[config.mk]
export PLATFORM = ihp-sg13g2
export DESIGN_NAME = ram_op_sequencer_flat
export DESIGN_NICKNAME = d
export VERILOG_FILES = /design/src/rtl/ram_op_sequencer_pkg.sv /design/src/rtl/ram_op_sequencer_if.sv /design/src/rtl/ram_op_sequencer.sv /design/src/flat_wrapper.sv
export SDC_FILE = /design/constraint.sdc
export NUM_CORES = 1
export LEC_CHECK = 0
export BUFFER_PORTS_ARGS = -buffer_cell sg13g2_buf_2
export CAP_MARGIN = 20
export CORE_AREA = 20 20 465 468
export CTS_CLUSTER_DIAMETER = 40
export DETAILED_ROUTE_END_ITERATION = 10
export DIE_AREA = 0 0 485 488
export GPL_TIMING_DRIVEN = 0
export HOLD_SLACK_MARGIN = 0.1
export SETUP_SLACK_MARGIN = 0.1
export SYNTH_ARGS = -nofsm -noshare
export SYNTH_HDL_FRONTEND = slang
export SYNTH_SLANG_ARGS = --single-unit
export TNS_END_PERCENT = 5
[constraint.sdc]
create_clock -name clk -period 1.15 [get_ports clk]
set_clock_uncertainty 0.2 [all_clocks]
set_input_delay 0.0575 -clock clk [delete_from_list [all_inputs] [get_ports clk]]
set_output_delay 0.0575 -clock clk [all_outputs]
set_load 0.02 [all_outputs]
[src/rtl/ram_op_sequencer_pkg.sv]
// ram_op_sequencer_pkg: opcodes, FSM state encoding and default widths
// shared by the RAM operation sequencer and its interface.
package ram_op_sequencer_pkg;
    localparam int DATA_W = 198;
    localparam int ADDR_W = 6;
    localparam logic [1:0] OP_COPY = 2'b00;
    typedef enum logic [2:0] {IDLE, READ, LATCH, EXEC, WAIT, WRITE} state_e;
endpackage

[src/rtl/ram_op_sequencer_if.sv]
// ram_op_sequencer_if: command, dual-port RAM and ALU handshake signals;
// the sequencer is the slave side, the surrounding datapath the master.
interface ram_op_sequencer_if
    import ram_op_sequencer_pkg::*;
#(
    parameter int DATA = DATA_W,
    parameter int ADDR = ADDR_W
) ();
    logic            cmd_valid;
    logic            cmd_ready;
    logic [1:0]      cmd_op;
    logic [ADDR-1:0] cmd_a;
    logic [ADDR-1:0] cmd_b;
    logic [ADDR-1:0] cmd_c;
    logic            ram_a_wr;
    logic [ADDR-1:0] ram_a_addr;
    logic [DATA-1:0] ram_a_din;
    logic [DATA-1:0] ram_a_dout;
    logic            ram_b_wr;
    logic [ADDR-1:0] ram_b_addr;
    logic [DATA-1:0] ram_b_din;
    logic [DATA-1:0] ram_b_dout;
    logic            alu_start;
    logic [1:0]      alu_op;
    logic [DATA-1:0] alu_x;
    logic [DATA-1:0] alu_y;
    logic            alu_done;
    logic [DATA-1:0] alu_result;
    logic            done;

    modport slave (
        input  cmd_valid, cmd_op, cmd_a, cmd_b, cmd_c,
        input  ram_a_dout, ram_b_dout, alu_done, alu_result,
        output cmd_ready, ram_a_wr, ram_a_addr, ram_a_din,
        output ram_b_wr, ram_b_addr, ram_b_din,
        output alu_start, alu_op, alu_x, alu_y, done
    );

    modport master (
        output cmd_valid, cmd_op, cmd_a, cmd_b, cmd_c,
        output ram_a_dout, ram_b_dout, alu_done, alu_result,
        input  cmd_ready, ram_a_wr, ram_a_addr, ram_a_din,
        input  ram_b_wr, ram_b_addr, ram_b_din,
        input  alu_start, alu_op, alu_x, alu_y, done
    );
endinterface

[src/rtl/ram_op_sequencer.sv]
// ram_op_sequencer: reads mem[a]/mem[b], optionally runs them through the
// external ALU, and writes the result (or mem[a] for COPY) back to mem[c].
module ram_op_sequencer
    import ram_op_sequencer_pkg::*;
#(
    parameter int DATA = DATA_W,
    parameter int ADDR = ADDR_W
) (
    input logic clk,
    input logic reset_n,
    ram_op_sequencer_if.slave bus
);
    state_e          state_q, state_d;
    logic [1:0]      op_q, op_d;
    logic [ADDR-1:0] c_q, c_d;
    logic [ADDR-1:0] a_addr_q, a_addr_d;
    logic [ADDR-1:0] b_addr_q, b_addr_d;
    logic [DATA-1:0] x_q, x_d;
    logic [DATA-1:0] y_q, y_d;
    logic [DATA-1:0] din_q, din_d;
    logic            done_q, done_d;

    always_ff @(posedge clk or negedge reset_n) begin
        if (!reset_n) begin
            state_q  <= IDLE;
            op_q     <= '0;
            c_q      <= '0;
            a_addr_q <= '0;
            b_addr_q <= '0;
            x_q      <= '0;
            y_q      <= '0;
            din_q    <= '0;
            done_q   <= 1'b0;
        end else begin
            state_q  <= state_d;
            op_q     <= op_d;
            c_q      <= c_d;
            a_addr_q <= a_addr_d;
            b_addr_q <= b_addr_d;
            x_q      <= x_d;
            y_q      <= y_d;
            din_q    <= din_d;
            done_q   <= done_d;
        end
    end

    always_comb begin
        state_d  = state_q;
        op_d     = op_q;
        c_d      = c_q;
        a_addr_d = a_addr_q;
        b_addr_d = b_addr_q;
        x_d      = x_q;
        y_d      = y_q;
        din_d    = din_q;
        done_d   = 1'b0;
        case (state_q)
            IDLE: if (bus.cmd_valid) begin
                state_d  = READ;
                op_d     = bus.cmd_op;
                c_d      = bus.cmd_c;
                a_addr_d = bus.cmd_a;
                b_addr_d = bus.cmd_b;
            end
            READ: state_d = LATCH;
            LATCH: begin
                // COPY writes the port-A operand straight back; ALU ops overwrite din later
                x_d     = bus.ram_a_dout;
                y_d     = bus.ram_b_dout;
                din_d   = bus.ram_a_dout;
                state_d = (op_q == OP_COPY) ? WRITE : EXEC;
                a_addr_d = (op_q == OP_COPY) ? c_q : a_addr_q;
            end
            EXEC: state_d = WAIT;
            WAIT: if (bus.alu_done) begin
                din_d    = bus.alu_result;
                a_addr_d = c_q;
                state_d  = WRITE;
            end
            WRITE: begin
                state_d = IDLE;
                done_d  = 1'b1;
            end
            default: state_d = IDLE;
        endcase
    end

    assign bus.cmd_ready  = (state_q == IDLE);
    assign bus.ram_a_wr   = (state_q == WRITE);
    assign bus.ram_a_addr = a_addr_q;
    assign bus.ram_a_din  = din_q;
    assign bus.ram_b_wr   = 1'b0;
    assign bus.ram_b_addr = b_addr_q;
    assign bus.ram_b_din  = '0;
    assign bus.alu_start  = (state_q == EXEC);
    assign bus.alu_op     = op_q;
    assign bus.alu_x      = x_q;
    assign bus.alu_y      = y_q;
    assign bus.done       = done_q;
endmodule

[src/flat_wrapper.sv]
// flat-port wrapper written by rule: the top's interface ports become plain ports
module ram_op_sequencer_flat import ram_op_sequencer_pkg::*;
#(
    parameter int DATA = DATA_W,
    parameter int ADDR = ADDR_W
)
  (clk, reset_n, bus_cmd_valid, bus_cmd_op, bus_cmd_a, bus_cmd_b, bus_cmd_c, bus_ram_a_dout, bus_ram_b_dout, bus_alu_done, bus_alu_result, bus_cmd_ready, bus_ram_a_wr, bus_ram_a_addr, bus_ram_a_din, bus_ram_b_wr, bus_ram_b_addr, bus_ram_b_din, bus_alu_start, bus_alu_op, bus_alu_x, bus_alu_y, bus_done);
  ram_op_sequencer_if #(.DATA(DATA), .ADDR(ADDR)) bus_i ();
  input logic clk;
  input logic reset_n;
  input wire logic [$bits(bus_i.cmd_valid)-1:0] bus_cmd_valid;
  input wire logic [$bits(bus_i.cmd_op)-1:0] bus_cmd_op;
  input wire logic [$bits(bus_i.cmd_a)-1:0] bus_cmd_a;
  input wire logic [$bits(bus_i.cmd_b)-1:0] bus_cmd_b;
  input wire logic [$bits(bus_i.cmd_c)-1:0] bus_cmd_c;
  input wire logic [$bits(bus_i.ram_a_dout)-1:0] bus_ram_a_dout;
  input wire logic [$bits(bus_i.ram_b_dout)-1:0] bus_ram_b_dout;
  input wire logic [$bits(bus_i.alu_done)-1:0] bus_alu_done;
  input wire logic [$bits(bus_i.alu_result)-1:0] bus_alu_result;
  output wire logic [$bits(bus_i.cmd_ready)-1:0] bus_cmd_ready;
  output wire logic [$bits(bus_i.ram_a_wr)-1:0] bus_ram_a_wr;
  output wire logic [$bits(bus_i.ram_a_addr)-1:0] bus_ram_a_addr;
  output wire logic [$bits(bus_i.ram_a_din)-1:0] bus_ram_a_din;
  output wire logic [$bits(bus_i.ram_b_wr)-1:0] bus_ram_b_wr;
  output wire logic [$bits(bus_i.ram_b_addr)-1:0] bus_ram_b_addr;
  output wire logic [$bits(bus_i.ram_b_din)-1:0] bus_ram_b_din;
  output wire logic [$bits(bus_i.alu_start)-1:0] bus_alu_start;
  output wire logic [$bits(bus_i.alu_op)-1:0] bus_alu_op;
  output wire logic [$bits(bus_i.alu_x)-1:0] bus_alu_x;
  output wire logic [$bits(bus_i.alu_y)-1:0] bus_alu_y;
  output wire logic [$bits(bus_i.done)-1:0] bus_done;
  assign bus_i.cmd_valid = bus_cmd_valid;
  assign bus_i.cmd_op = bus_cmd_op;
  assign bus_i.cmd_a = bus_cmd_a;
  assign bus_i.cmd_b = bus_cmd_b;
  assign bus_i.cmd_c = bus_cmd_c;
  assign bus_i.ram_a_dout = bus_ram_a_dout;
  assign bus_i.ram_b_dout = bus_ram_b_dout;
  assign bus_i.alu_done = bus_alu_done;
  assign bus_i.alu_result = bus_alu_result;
  assign bus_cmd_ready = bus_i.cmd_ready;
  assign bus_ram_a_wr = bus_i.ram_a_wr;
  assign bus_ram_a_addr = bus_i.ram_a_addr;
  assign bus_ram_a_din = bus_i.ram_a_din;
  assign bus_ram_b_wr = bus_i.ram_b_wr;
  assign bus_ram_b_addr = bus_i.ram_b_addr;
  assign bus_ram_b_din = bus_i.ram_b_din;
  assign bus_alu_start = bus_i.alu_start;
  assign bus_alu_op = bus_i.alu_op;
  assign bus_alu_x = bus_i.alu_x;
  assign bus_alu_y = bus_i.alu_y;
  assign bus_done = bus_i.done;
  ram_op_sequencer #(.DATA(DATA), .ADDR(ADDR)) u_core (.clk(clk), .reset_n(reset_n), .bus(bus_i));
endmodule
[ihp-sg13g2_excerpts/config.mk]
# Some lines of ihp-sg13g2/config.mk
# A value set with ?= is a default, which the design's own settings replace.
export DONT_USE_CELLS += \
sg13g2_lgcp_1 \
sg13g2_sighold \
sg13g2_slgcp_1 \
sg13g2_dfrbp_2
export IO_PLACER_V ?= Metal2
export IO_PLACER_H ?= Metal3
export CORE_MARGIN ?= 17.5
export PLACE_DENSITY ?= 0.65
export MIN_ROUTING_LAYER    ?= Metal2
export MAX_ROUTING_LAYER    ?= Metal5
[ihp-sg13g2_excerpts/tech.lef]
# Some lines of ihp-sg13g2/lef/sg13g2_tech.lef
LAYER Metal1
  TYPE ROUTING ;
  DIRECTION HORIZONTAL ;
  PITCH 0.42 ;
  WIDTH 0.16 ;
END Metal1
LAYER Metal2
  TYPE ROUTING ;
  DIRECTION VERTICAL ;
  PITCH 0.48 ;
  WIDTH 0.20 ;
END Metal2
LAYER Metal3
  TYPE ROUTING ;
  DIRECTION HORIZONTAL ;
  PITCH 0.42 ;
  WIDTH 0.20 ;
END Metal3
LAYER Metal4
  TYPE ROUTING ;
  DIRECTION VERTICAL ;
  PITCH 0.48 ;
  WIDTH 0.20 ;
END Metal4
LAYER Metal5
  TYPE ROUTING ;
  DIRECTION HORIZONTAL ;
  PITCH 0.42 ;
  WIDTH 0.20 ;
END Metal5
# Some lines of ihp-sg13g2/lef/sg13g2_stdcell.lef
SITE CoreSite
  CLASS CORE ;
  SIZE 0.48 BY 3.78 ;
END CoreSite
[ihp-sg13g2_excerpts/setRC.tcl]
# Some lines of ihp-sg13g2/setRC.tcl
# kohm/um and pF/um, for estimates until the routed wires are extracted.
set_layer_rc -layer Metal2 -resistance 2.53519E-03 -capacitance 1.69121E-04
set_layer_rc -layer Metal3 -resistance 1.54329E-03 -capacitance 1.82832E-04
set_layer_rc -layer Metal4 -resistance 6.31424E-04 -capacitance 1.66454E-04
set_layer_rc -layer Metal5 -resistance 6.84051E-04 -capacitance 8.57431E-05
set_wire_rc -signal -resistance 2.07259E-03 -capacitance 1.73072E-04
set_wire_rc -clock -resistance 2.48603E-03 -capacitance 1.44812E-04
[ihp-sg13g2_excerpts/cells.lib]
/* Parts of the Liberty data used for synthesis and timing (excerpt, values as in the source).
   Cells: for some kinds of gate, the type with the most instances after synthesis (run 1). It also
   covers part of the worst setup path after synthesis (run 1). Delay tables are given for some arcs
   of that path. The other tables are samples, cut to their first index points. Everything else is
   left out. */
/* ihp-sg13g2/lib/sg13g2_stdcell_typ_1p20V_25C.lib */
library (sg13g2_stdcell_typ_1p20V_25C) {
  delay_model : table_lookup;
  capacitive_load_unit (1,pf);
  leakage_power_unit : "1pW";
  time_unit : "1ns";
  voltage_unit : "1V";
  nom_temperature : 25;
  nom_voltage : 1.2;
  operating_conditions (sg13g2_stdcell_typ_1p20V_25C) {
    process : 1;
    temperature : 25;
    voltage : 1.2;
  }
  power_lut_template (POWER_7x7ds1) {
    variable_1 : input_transition_time;
    variable_2 : total_output_net_capacitance;
  }
  lu_table_template (TIMING_DELAY_7x7ds1) {
    variable_1 : input_net_transition;
    variable_2 : total_output_net_capacitance;
  }
  power_lut_template (passive_POWER_7x1ds1) {
    variable_1 : input_transition_time;
  }
  cell (sg13g2_buf_1) {
    area : 7.2576;
    cell_leakage_power : 110.317;
    pin (X) {
      direction : "output";
      function : "A";
    }
    pin (A) {
      direction : "input";
      capacitance : 0.00226339;
    }
  }
  cell (sg13g2_dfrbpq_1) {
    area : 48.9888;
    cell_leakage_power : 510.516;
    pin (Q) {
      direction : "output";
      function : "IQ";
      timing () {
        related_pin : "CLK";
        timing_sense : non_unate;
        timing_type : rising_edge;
        cell_fall (TIMING_DELAY_7x7ds1) {
          index_1 ("0.0186, 0.0966, 0.174, 0.3294, 0.6408, 1.263, 2.5074");
          index_2 ("0.001, 0.0234, 0.039, 0.0648, 0.108, 0.18, 0.3");
          values ( \
            "0.154285, 0.209118, 0.243731, 0.300859, 0.396453, 0.555453, 0.820278", \
            "0.191894, 0.246853, 0.281603, 0.338701, 0.434144, 0.593605, 0.857955", \
            "0.217177, 0.272107, 0.306819, 0.363899, 0.459339, 0.618299, 0.883161", \
            "0.253708, 0.308658, 0.343414, 0.400468, 0.495945, 0.654813, 0.919667", \
            "0.304544, 0.359502, 0.394272, 0.451322, 0.546755, 0.705678, 0.97054", \
            "0.373717, 0.428682, 0.463415, 0.520528, 0.615938, 0.774976, 1.03977", \
            "0.460282, 0.51517, 0.549932, 0.607023, 0.702482, 0.861511, 1.12629" \
          );
        }
      }
    }
    pin (CLK) {
      direction : "input";
      capacitance : 0.00276968;
      internal_power () {
        rise_power (passive_POWER_7x1ds1) {
          index_1 ("0.0186, 0.0966");
          values ( \
            "0.0110468, 0.0106605" \
          );
        }
      }
    }
    pin (D) {
      direction : "input";
      capacitance : 0.00141962;
    }
    pin (RESET_B) {
      direction : "input";
      capacitance : 0.00508666;
    }
    ff (IQ,IQN) {
      clear : "RESET_B'";
      clocked_on : "CLK";
      next_state : "D";
    }
  }
  cell (sg13g2_mux2_1) {
    area : 18.144;
    cell_leakage_power : 246.339;
    pin (X) {
      direction : "output";
      function : "(!S*A0)+(S*A1)";
      internal_power () {
        related_pin : "S";
        rise_power (POWER_7x7ds1) {
          index_1 ("0.0186, 0.0966, 0.174");
          index_2 ("0.001, 0.0234, 0.039");
          values ( \
            "0.00907677, 0.00945737, 0.00948487", \
            "0.00898543, 0.00934673, 0.00940513", \
            "0.00895423, 0.00924473, 0.00930633" \
          );
        }
      }
    }
    pin (A0) {
      direction : "input";
      capacitance : 0.00278055;
    }
    pin (A1) {
      direction : "input";
      capacitance : 0.00288461;
    }
    pin (S) {
      direction : "input";
      capacitance : 0.00505031;
    }
  }
  cell (sg13g2_nor3_1) {
    area : 9.072;
    pin (Y) {
      direction : "output";
      function : "!(A+B+C)";
      timing () {
        related_pin : "A";
        timing_sense : negative_unate;
        timing_type : combinational;
        cell_rise (TIMING_DELAY_7x7ds1) {
          index_1 ("0.0186, 0.0966, 0.174, 0.3294, 0.6408, 1.263, 2.5074");
          index_2 ("0.001, 0.0234, 0.039, 0.0648, 0.108, 0.18, 0.3");
          values ( \
            "0.0767666, 0.275602, 0.412142, 0.637529, 1.01487, 1.64369, 2.69153", \
            "0.10234, 0.302984, 0.439952, 0.666129, 1.04405, 1.67329, 2.72087", \
            "0.117871, 0.324683, 0.461865, 0.68812, 1.06613, 1.6956, 2.74491", \
            "0.138629, 0.36402, 0.503558, 0.730314, 1.10864, 1.73853, 2.78774", \
            "0.162883, 0.429912, 0.579687, 0.813857, 1.19485, 1.82446, 2.87327", \
            "0.189889, 0.530382, 0.701577, 0.958264, 1.3575, 1.99605, 3.04455", \
            "0.23146, 0.67351, 0.885641, 1.18532, 1.63072, 2.31122, 3.38852" \
          );
        }
      }
    }
    pin (A) {
      direction : "input";
      capacitance : 0.00301098;
    }
    pin (B) {
      direction : "input";
      capacitance : 0.00302226;
    }
    pin (C) {
      direction : "input";
      capacitance : 0.00289876;
    }
  }
}
Use of the excerpt's cells after synthesis (run 1)
{ "synth_cell_usage": {"columns": ["cell", "n", "total_area_um2"], "rows": [
  ["mux2_1", 818, 14841.8],
  ["dfrbpq_1", 618, 30275.1],
  ["buf_1", 199, 1444.3],
  ["nor3_1", 1, 9.1],
  ["other types (17)", 122, 4289.2],
  ["total", 1758, 50859.4]
]} }

Slew, load and delay along the worst setup path after synthesis (run 1)
No wires, ideal clock.
{ "synth_launch": {"path_kind": "register to register", "launch_clock_arrival_ns": 0.0000} }
{ "synth_path_arcs": {"columns": ["cell", "arc", "edge_in_out", "input_slew_ns", "load_cap_pF", "arc_delay_ns", "out_arrival_ns"], "rows": [
  ["dfrbpq_1", "CLK->Q", "rise->fall", 0.0000, 0.0168, 0.1839, 0.1839],
  ["buf_16", "A->X", "fall->fall", 0.0597, 0.0282, 0.0875, 0.2714],
  ["nor3_1", "A->Y", "fall->rise", 0.0227, 0.0231, 0.2743, 0.5457],
  ["nand2_1", "B->Y", "rise->fall", 0.3200, 0.0036, 0.1086, 0.6544],
  ["buf_4", "A->X", "fall->fall", 0.0695, 0.0284, 0.1061, 0.7604],
  ["buf_8", "A->X", "fall->fall", 0.0378, 0.0500, 0.0895, 0.8500],
  ["mux2_1", "S->X", "fall->rise", 0.0346, 0.0014, 0.1237, 0.9736]
]} }
{ "synth_capture": {"arrival_ns": 0.9736, "required_ns": 0.8310, "setup_slack_ns": -0.1426} }

==> flow_summary.yaml, run 1 <==
outcome:
  status: "complete, but fails checks"
  violations: "hold timing, fanout limit, setup timing"
yosys:
  synth_cells: 1758
  synthSimpleGateAreaFrac_pct: 0.357
  synth_warnings: 1
  synth_area_leader_cell: "dfrbpq_1"
  synth_compound_area_share_pct: 0.0999
  ys_ff_latch: 618
  synth_xor_area_share_pct: 0
  synth_comb_area_leader: "multiplexers"
  ys_seq_area_share_pct: 59.5
  synth_cell_type_count: 21
  syn_area_mm2: 0.0509
  synth_area_leaders: "dfrbpq_1, mux2_1, buf_16"
  synth_mux_area_share_pct: 29.2
  syn_avg_cell_area_um2: 28.9
  synthDominantCellAreaShare_pct: 59.5
sta:
  drv_fanout: 1
  tightestPinTransition_ps: 308
  finalSetupTns_ps: -236050
  min_period_ps: 1660
  maxSlewViolCount: 0
  post-route-period-util_pct: 144
  timing.final.ws_setup_ps: -511
  hold_violations: 1
  holdWs_ps: -171
  fmax_mhz: 602
  slew_headroom_pct: 87.7
  setup_viol: 757
  rsz0062_at_grt: "yes"
clocking:
  h-tree-depth: 5
  cts.sinks: 618
  cts_root_buffer: "buf_16"
  cts_buffer_depth: 4
  cts_tree: "built"
  clk_pin_slew_ps: 20
  clkLatencyLatePin_ps: 410
  cts_made_buffers: 185
layout:
  fin_util_pct: 51.7
  layout-drive-gt1-share_pct: 37.6
  fin_nets: 5480
  layout.cells.most_common: "dlygate4sd3_1"
  final_cell_mix: "dlygate4sd3_1, buf_2, mux2_1, dfrbpq_1, buf_16"
  area_delta_synth_final_pct: 99.9
route:
  vias_per_cell: 5.85
  drt_pre_antenna_iters: 5
  antenna_left: 0
  remaining_drc_errors: 0
  wl_um: 241000
  drt_iter0_drc: 2560
  vias: 29100
  wl_per_cell_um: 48.6
setup_path:
  reg2reg_from: "u_core.state_q[2]"
  cpMostUsedCell: "buf_1"
  crit_cells: 6
  crit_type: "in2async"
  worstPathArrival_ps: 1650
  max_stage_delay_ps: 500
  endpoint_kind: "asynchronous set/reset pin"
  path_max_fanout: 8
  cp-start-kind: "input port"
  path_buf_inv: 6
  cp_slowest_cell: "dlygate4sd3_1"
  startpoint: "reset_n"
  cp_data_required_time_ps: 1140
  reg2reg_depth: 10
  crit_family: "buffers and inverters"
  cp_cell_sequence: "buf_4 > buf_4 > dlygate4sd3_1 > buf_1 > buf_1 > buf_1"
placed_design:
  gp_congestion: 0.690
  pre_cts_ws_ps: -1270
  hpwl_um: 156000
  numPortBuffers: 1229
global_routing:
  grt.total_usage_pct: 10.9
  grt_pass1_vias: 26600
  grt_max_degree: 17
  grt_overflow_total: 0
  grt_pass1_wl_um: 274000
  antenna_found_initial: 18
power_and_ir_drop:
  p_per_area_mw_per_mm2: 1390
  cellLeakagePower_uw: 7.49
  p_sw_share_pct: 27.4
  vdd_drop_max_uv: 23200
  clockPowerShare_pct: 27.1
  p_switching_uw: 38700
  seqPwrFrac_pct: 35.5
  total_power_uw: 141000
  pwr-share-comb_pct: 37.3
  internal_power_uw: 102000
floorplan:
  die_h_um: 488
  die_x_um: 485
  core_mm2: 0.197
  taps: 0
  initial_core_util_pct: 25.9
  rows: 117
  die-area_mm2: 0.237
  num_io_pins: 1429
hold_path:
  hold_start: "bus_alu_done"
  holdPathStages: 5
  hp-class: "in2reg"
run:
  maxCapViolCount: 0
==> routing by layer <==
metal / wire, um / global-route usage (%)
Metal2: 125000 / 26.0
Metal3: 99400 / 17.6
Metal4: 16300 / 0.650
Metal5: 317 / 0
==> cells by family after synthesis <==
group | count (synthesis)
buffers and inverters | 297
DFF | 618
AOI/OAI and AO/OA | 5
other | 1
and+or+nand+nor | 19
muxes | 818
==> timing repair <==
action | CTS | global route
pin swaps | 7 | 4
cloned | 0 | 0
endpoints found under the setup margin | 1814 | 1362
endpoints found under the hold margin | 634 | 291
resized for setup | 390 | 325
setup buffers | 41 | 23
hold buffers | 743 | 493
==> tightest hold or removal path, cell delays in order <==
cell,delay [ps]
buf_2,60
nand3b_1,60
buf_1,80
o21ai_1,60
nor2b_1,80
==> synthesized netlist by cell type <==
| library cell | number |
|---|---|
| mux2_1 | 818 |
| dfrbpq_1 | 618 |
| buf_1 | 199 |
| buf_16 | 83 |
| buf_8 | 9 |
| buf_4 | 5 |
| nor2_1 | 4 |
| nor2b_1 | 3 |
| a21oi_1 | 2 |
| and2_1 | 2 |
| nand2b_1 | 2 |
| nand3b_1 | 2 |
| nor2_2 | 2 |
| o21ai_1 | 2 |
| a21oi_2 | 1 |
| buf_2 | 1 |
| nand2_1 | 1 |
| nand2_2 | 1 |
| nand2b_2 | 1 |
| nor3_1 | 1 |
| tielo | 1 |
==> area by class of cell <==
cell class / count / area, um^2
Antenna cell: 4 / 21.8
Buffer: 297 / 5600
Clock buffer: 230 / 9840
Clock inverter: 60 / 468
Fill cell: 9269 / 94900
Multi-Input combinational cell: 842 / 15100
Sequential cell: 618 / 30500
Tie cell: 199 / 1440
Timing Repair Buffer: 2719 / 38700
==> path summary, 6_finish.rpt <==
check                                          endpoint  slack [ps]
worst max-delay path              u_core.bus.alu_x[141]        -510
max in group clk                  u_core.bus.alu_x[192]        -440
min in group asynchronous       u_core.bus.ram_a_din[6]         100
worst min register to register    u_core.bus.alu_y[148]         110
worst min-delay path                  u_core.state_q[0]        -170
worst max register to register    u_core.bus.alu_x[192]        -440
==> through the flow <==
step	instance area, um^2	std cells
finish	102000	4969
global route	102000	4969
CTS	91300	4449
detailed placement	64900	3376
global placement	63500	3185
floorplan	52300	1956
==> state kept, by name, summed over array words and instances (netlist names) <==
name / flops
u_core.bus.ram_b_addr: 6
u_core.bus.alu_y: 198
u_core.bus.done: 1
u_core.bus.alu_op: 2
u_core.c_q: 6
u_core.bus.ram_a_addr: 6
u_core.bus.alu_x: 198
u_core.bus.ram_a_din: 198
u_core.state_q: 3
==> power groups by stage <==
stage	registers [uW]	logic, uW	clock network [uW]
6_report	50100	52600	38200
5_1_grt	50600	54400	39300
4_1_cts	48200	46700	37700
3_5_place_dp	48200	40000	0
3_3_place_gp	49100	39200	0
2_1_floorplan	53400	18000	0
Power figures use the tool's default switching activity.
==> inputs of run 2 (changes only) <==
--- a/config.mk
+++ b/config.mk
@@ -7,12 +7,13 @@
 export LEC_CHECK = 0
 export BUFFER_PORTS_ARGS = -buffer_cell sg13g2_buf_2
 export CAP_MARGIN = 20
-export CORE_AREA = 20 20 465 468
+export CORE_AREA = 20 20 472 475
 export CTS_CLUSTER_DIAMETER = 40
 export DETAILED_ROUTE_END_ITERATION = 10
-export DIE_AREA = 0 0 485 488
+export DIE_AREA = 0 0 492 495
 export GPL_TIMING_DRIVEN = 0
 export HOLD_SLACK_MARGIN = 0.1
+export PLACE_DENSITY_LB_ADDON = 0.3
 export SETUP_SLACK_MARGIN = 0.1
 export SYNTH_ARGS = -nofsm -noshare
 export SYNTH_HDL_FRONTEND = slang
==> constraint.sdc (replaced) <==
create_clock -name clk -period 1.68 [get_ports clk]
set_clock_uncertainty 0.2 [all_clocks]
set_input_delay 0.084 -clock clk [delete_from_list [all_inputs] [get_ports clk]]
set_output_delay 0.084 -clock clk [all_outputs]
set_load 0.02 [all_outputs]
==> run 2 against run 1 <==
  * The run ends with hold timing, fanout limit unresolved
  * Routed wire length is 8.6% lower
  * Clock power is 29% lower
  * Die area is 2.9% higher
  * Sequential share of layout area is 1.2 points higher
  * Register-to-register slack better by 520 ps
  * Via count is 9.8% lower
  * Clock-buffer cell count is 11 higher
  * Highest routed layer unchanged
==> flow_summary.yaml, run 2 (synthesis results as in run 1) <==
outcome:
  status: "complete, but fails checks"
  violations: "hold timing, fanout limit"
setup_path:
  path_max_fanout: 8
  r2r_end: "u_core.bus.ram_a_din[41]"
  crit_type: "reg2reg"
  cp_data_required_time_ps: 1770
  reg2reg_from: "u_core.state_q[2]"
  cp-start-kind: "flip-flop"
  crit_family: "buffers and inverters"
  endpoint_kind: "flip-flop"
  cpMostUsedCell: "buf_16"
  cp_slowest_cell: "mux2_1"
  cp_cell_sequence: "buf_16 > buf_16 > nand2b_2 > buf_2 > a21oi_2 > buf_8 > buf_16 > buf_16 > buf_2 > mux2_1"
  reg2reg_slack_ps: 80
  max_stage_delay_ps: 200
  worstPathArrival_ps: 1700
  reg2reg_depth: 10
  crit_cells: 10
  path_buf_inv: 7
placed_design:
  placed_cells: 3373
  gp_congestion: 0.628
  hpwl_um: 170000
  numPortBuffers: 1229
  place_area_mm2: 0.0648
global_routing:
  grt_pass1_wl_um: 272000
  grt.total_usage_pct: 10.6
  grt_pass1_vias: 26100
  grt_max_degree: 17
  grt_overflow_total: 0
  antenna_found_initial: 34
route:
  wl_per_cell_um: 44.6
  antenna_left: 0
  vias_per_cell: 5.30
  drt_pre_antenna_iters: 5
  remaining_drc_errors: 0
  wl_um: 221000
  vias: 26200
  drt_iter0_drc: 1485
floorplan:
  taps: 0
  die-area_mm2: 0.244
  rows: 119
  initial_core_util_pct: 25.0
  core_mm2: 0.203
  die_x_um: 492
  num_io_pins: 1429
  die_h_um: 495
sta:
  maxSlewViolCount: 0
  fmax_mhz: 624
  tightestPinTransition_ps: 290
  min_period_ps: 1600
  setup_viol: 0
  hold_violations: 3
  slew_headroom_pct: 88.4
  holdWs_ps: -19.6
  rsz0062_at_grt: "yes"
  drv_fanout: 1
  post-route-period-util_pct: 95.4
run:
  maxCapViolCount: 0
hold_path:
  min_to: "u_core.bus.ram_a_din[0]"
  hold_start: "bus_alu_done"
  hp-class: "in2reg"
  holdPathStages: 6
layout:
  layout-drive-gt1-share_pct: 34.7
  final_area_mm2: 0.0972
  nFillCells: 10800
  fin_nets: 5454
  layoutNonFillerInstCount: 4944
  layout.cells.most_common: "buf_2"
  final_cell_mix: "buf_2, dlygate4sd3_1, mux2_1, dfrbpq_1, buf_1"
  area_delta_synth_final_pct: 91.1
  fin_util_pct: 47.8
  multi_input_area_mm2: 0.0151
  ff_latch_area_mm2: 0.0303
clocking:
  clk_pin_slew_ps: 20
  cts_made_buffers: 198
  cts_tree: "built"
  cts.sinks: 618
  cts_root_buffer: "buf_16"
  h-tree-depth: 5
  clkLatencyLatePin_ps: 410
  cts_buffer_depth: 4
power_and_ir_drop:
  p_per_area_mw_per_mm2: 938
  cellLeakagePower_uw: 7.90
  vdd_drop_max_uv: 14200
run 2: changes by cell type in the layout (fill, tap and decap cells not counted), moves of 30 or more:
cell	previous run	this run
buf_4	6	36
buf_1	299	330
buf_8	176	63
buf_2	1151	1258
buf_16	378	314
dfrbpq_2	103	2
dfrbpq_1	515	616
run 2: repair_timing:
item | CTS | global route
endpoints found under the setup margin | 573 | 533
endpoints found under the hold margin | 615 | 257
hold buffers | 742 | 475
pin swaps | 2 | 4
gates resized for setup | 169 | 55
cloned | 0 | 0
setup buffers | 28 | 18
run 2: stage by stage:
| stage | hold slack [ps] | TNS (ps) | total power [uW] | setup slack, ps |
|---|---|---|---|---|
| CTS | -407 | 0 | 89300 | 11.2 |
| global placement | 71.6 | -4117210 | 60500 | -7200 |
| detailed placement | 73.6 | -182000 | 60400 | -984 |
| floorplan | -19.0 | 0 | 48800 | 387 |
| global route | -113 | -5.81 | 93700 | -5.81 |
| finish | -19.6 | 0 | 91100 | 77.8 |
run 2: how the worst max path moves through the flow:
stage                       from                  endpoint  slack [ps]
3_5_place_dp   u_core.state_q[2]     u_core.bus.alu_x[143]        -980
6_report       u_core.state_q[2]  u_core.bus.ram_a_din[41]          80
5_1_grt        u_core.state_q[2]     u_core.bus.alu_y[131]          -6
4_1_cts        u_core.state_q[0]              bus_ram_a_wr          10
2_1_floorplan  u_core.state_q[2]      u_core.bus.alu_op[0]         390
3_3_place_gp             reset_n      u_core.bus.alu_y[11]       -7200
run 2: worst register-to-register path, delay by kind of cell (launching register included):
| kind | cells | stage delay (ps) |
|---|---|---|
| and+or+nand+nor | 1 | 110 |
| AOI/OAI and AO/OA | 1 | 70 |
| DFF | 1 | 190 |
| muxes | 1 | 200 |
| buffers and inverters | 7 | 710 |
run 2: metal layers:
layer	wire, um	vias to the layer above	track usage [%]
Metal5	461	-	0
Metal4	4830	54	0.164
Metal3	106000	609	19.3
Metal2	109000	12900	23.2
Metal1	-	12600	-
run 2: layout make-up:
type                    count  area share (%)
clock buffers             241            10.6
tie cells                 199            1.49
repair buffers           2680            35.0
diodes                      5          0.0280
flip-flops and latches    618            31.2
clock inverters            62           0.442
plain buffers             297            5.71
multi-input cells         842            15.5
run 2: power by group:
part           switching (uW)  internal (uW)  total [uW]
logic                   14300          16700       31000
registers                2840          30300       33200
clock network            7200          19800       27000
==> inputs of run 3 (changes only) <==
--- a/config.mk
+++ b/config.mk
@@ -13,7 +13,7 @@
 export DIE_AREA = 0 0 492 495
 export GPL_TIMING_DRIVEN = 0
 export HOLD_SLACK_MARGIN = 0.1
-export PLACE_DENSITY_LB_ADDON = 0.3
+export PLACE_DENSITY = 0.54
 export SETUP_SLACK_MARGIN = 0.1
 export SYNTH_ARGS = -nofsm -noshare
 export SYNTH_HDL_FRONTEND = slang
==> run 3 against run 2 <==
  * The run ends with fanout limit unresolved
  * Global-route usage about the same
  * Sequential share of layout area down 0.32 points
  * Non-clock buffer count up 1
  * Flip-flop and latch count unchanged
  * Hold slack better by 79 ps
  * Sequential power about the same
  * Clock-buffer cell count down 3
  * Core utilization up 0.49 points
  * Die area unchanged
  * Largest power group unchanged
==> flow_summary.yaml, run 3 (synthesis results as in run 1) <==
setup_path:
  path_max_fanout: 7
  r2r_end: "u_core.bus.ram_a_addr[0]"
  cp_data_required_time_ps: 1780
  reg2reg_depth: 14
  crit_type: "reg2reg"
  cp-start-kind: "flip-flop"
  reg2reg_slack_ps: 40
  reg2reg_from: "u_core.state_q[2]"
  worstPathArrival_ps: 1730
  endpoint_kind: "flip-flop"
clocking:
  cts_tree: "built"
  clkLatencyLatePin_ps: 420
  cts_made_buffers: 201
  cts.sinks: 618
  cts_buffer_depth: 4
  clk_pin_slew_ps: 20
  h-tree-depth: 5
  cts_root_buffer: "buf_16"
power_and_ir_drop:
  p_switching_uw: 24800
  clockPowerShare_pct: 29.4
  cellLeakagePower_uw: 7.88
  vdd_drop_max_uv: 17600
  p_sw_share_pct: 26.9
  p_per_area_mw_per_mm2: 939
  pwr-share-comb_pct: 34.6
  seqPwrFrac_pct: 36.0
  internal_power_uw: 67400
layout:
  layout.cells.most_common: "buf_2"
  area_delta_synth_final_pct: 93.1
  nFillCells: 10700
  final_area_mm2: 0.0982
  fin_util_pct: 48.3
  fin_nets: 5458
  final_cell_mix: "buf_2, dlygate4sd3_1, mux2_1, dfrbpq_1, buf_16"
  layoutNonFillerInstCount: 4957
  layout-drive-gt1-share_pct: 34.8
hold_path:
  hp-class: "in2reg"
  hold_start: "bus_alu_done"
  holdPathStages: 7
  min_to: "u_core.bus.ram_a_din[0]"
global_routing:
  antenna_found_initial: 24
  top_usage_layer: "Metal2"
  use_metal4_pct: 0.280
  globalRoutemetal2Util_pct: 24.2
  grt_pass1_wl_um: 272000
  grt_overflow_total: 0
  grt.total_usage_pct: 10.6
  grt_pass1_vias: 26200
  grt_use_metal3_pct: 18.5
  grt_max_degree: 17
route:
  vias: 26600
  antenna_left: 0
  drt_pre_antenna_iters: 5
  wl_per_cell_um: 45.0
  vias_per_cell: 5.37
  drt_iter0_drc: 1658
  wl_um: 223000
  remaining_drc_errors: 0
sta:
  post-route-period-util_pct: 97.4
  rsz0062_at_grt: "yes"
  timing.final.ws_setup_ps: 44.2
  slew_headroom_pct: 86.7
  hold_violations: 0
  min_period_ps: 1640
  drv_fanout: 1
  fmax_mhz: 611
  tightestPinTransition_ps: 334
  setup_viol: 0
  maxSlewViolCount: 0
floorplan:
  taps: 0
  die-area_mm2: 0.244
  core_mm2: 0.203
  initial_core_util_pct: 25.0
  die_h_um: 495
  die_x_um: 492
  num_io_pins: 1429
  rows: 119
placed_design:
  pre_cts_ws_ps: -983
  hpwl_um: 167000
  numPortBuffers: 1229
  gp_congestion: 0.636
  placed_cells: 3376
  place_area_mm2: 0.0648
run:
  maxCapViolCount: 0
outcome:
  violations: "fanout limit"
  status: "complete, but fails checks"
## run 3: cell types whose count changed in the layout (fill, tap and decap cells not counted), sizes merged
| cell | delta |
|---|---|
| antennanp | -3 |
| buf | -18 |
| dlygate4sd3 | +16 |
| inv | +18 |
## run 3: critical path, stage by stage, from the launching register on
cell and delay, ps:
dfrbpq_2 190, buf_16 80, buf_16 60, nand3b_1 80, buf_1 80, buf_1 70, buf_1 70, buf_1 70
buf_1 60, buf_1 60, buf_1 60, o21ai_1 60, nand3b_1 120, buf_4 120, mux2_1 130
## run 3: layout make-up
type	count	area (um^2)	area share (%)
Clock buffer	238	10300	10.4
Tie cell	199	1440	1.47
Timing Repair Buffer	2681	35000	35.7
Antenna cell	2	10.9	0.0111
Multi-Input combinational cell	842	15100	15.4
Clock inverter	80	586	0.597
Sequential cell	618	30300	30.8
Buffer	297	5530	5.64
## run 3: what timing repair did
action,in CTS,in global routing
resized for setup,162,129
pin swaps,3,3
hold buffers,744,489
endpoints found under the setup margin,569,492
setup buffers,20,8
gates cloned,0,0
hold endpoints to repair,617,257
## run 3: power by group through the flow
stage               Sequential [uW]  Combinational, uW  Clock (uW)
floorplan                     36500              12300           0
global placement              33600              27000           0
detailed placement            33000              27600           0
CTS                           33000              29500       27000
global route                  33700              33400       27900
finish                        33200              31900       27100
## run 3: stage by stage
step | hold slack (ps) | power, uW | setup TNS, ps
2_1_floorplan | -19.0 | 48800 | 0
3_3_place_gp | 71.8 | 60600 | -4153080
3_5_place_dp | 74.2 | 60500 | -182430
4_1_cts | -424 | 89500 | 0
5_1_grt | -54.2 | 95000 | -22.7
6_report | 59.4 | 92200 | 0
## run 3: how the worst max path moves through the flow
stage / from / cells past startpoint / to
after detailed placement: u_core.state_q[2] / 10 / u_core.bus.alu_x[145]
final: u_core.state_q[2] / 14 / u_core.bus.ram_a_addr[0]
after global routing: u_core.state_q[2] / 14 / u_core.bus.ram_a_addr[0]
after floorplan: u_core.state_q[2] / 6 / u_core.bus.alu_op[0]
after global placement: reset_n / 1 / u_core.bus.alu_y[125]
after CTS: u_core.state_q[2] / 9 / u_core.bus.alu_x[120]
## run 3: routing by layer
metal | routed length [um] | share of wire (%)
Metal2 | 114000 | 51
Metal3 | 103000 | 46
Metal4 | 6320 | 2.8
Metal5 | 420 | 0.19
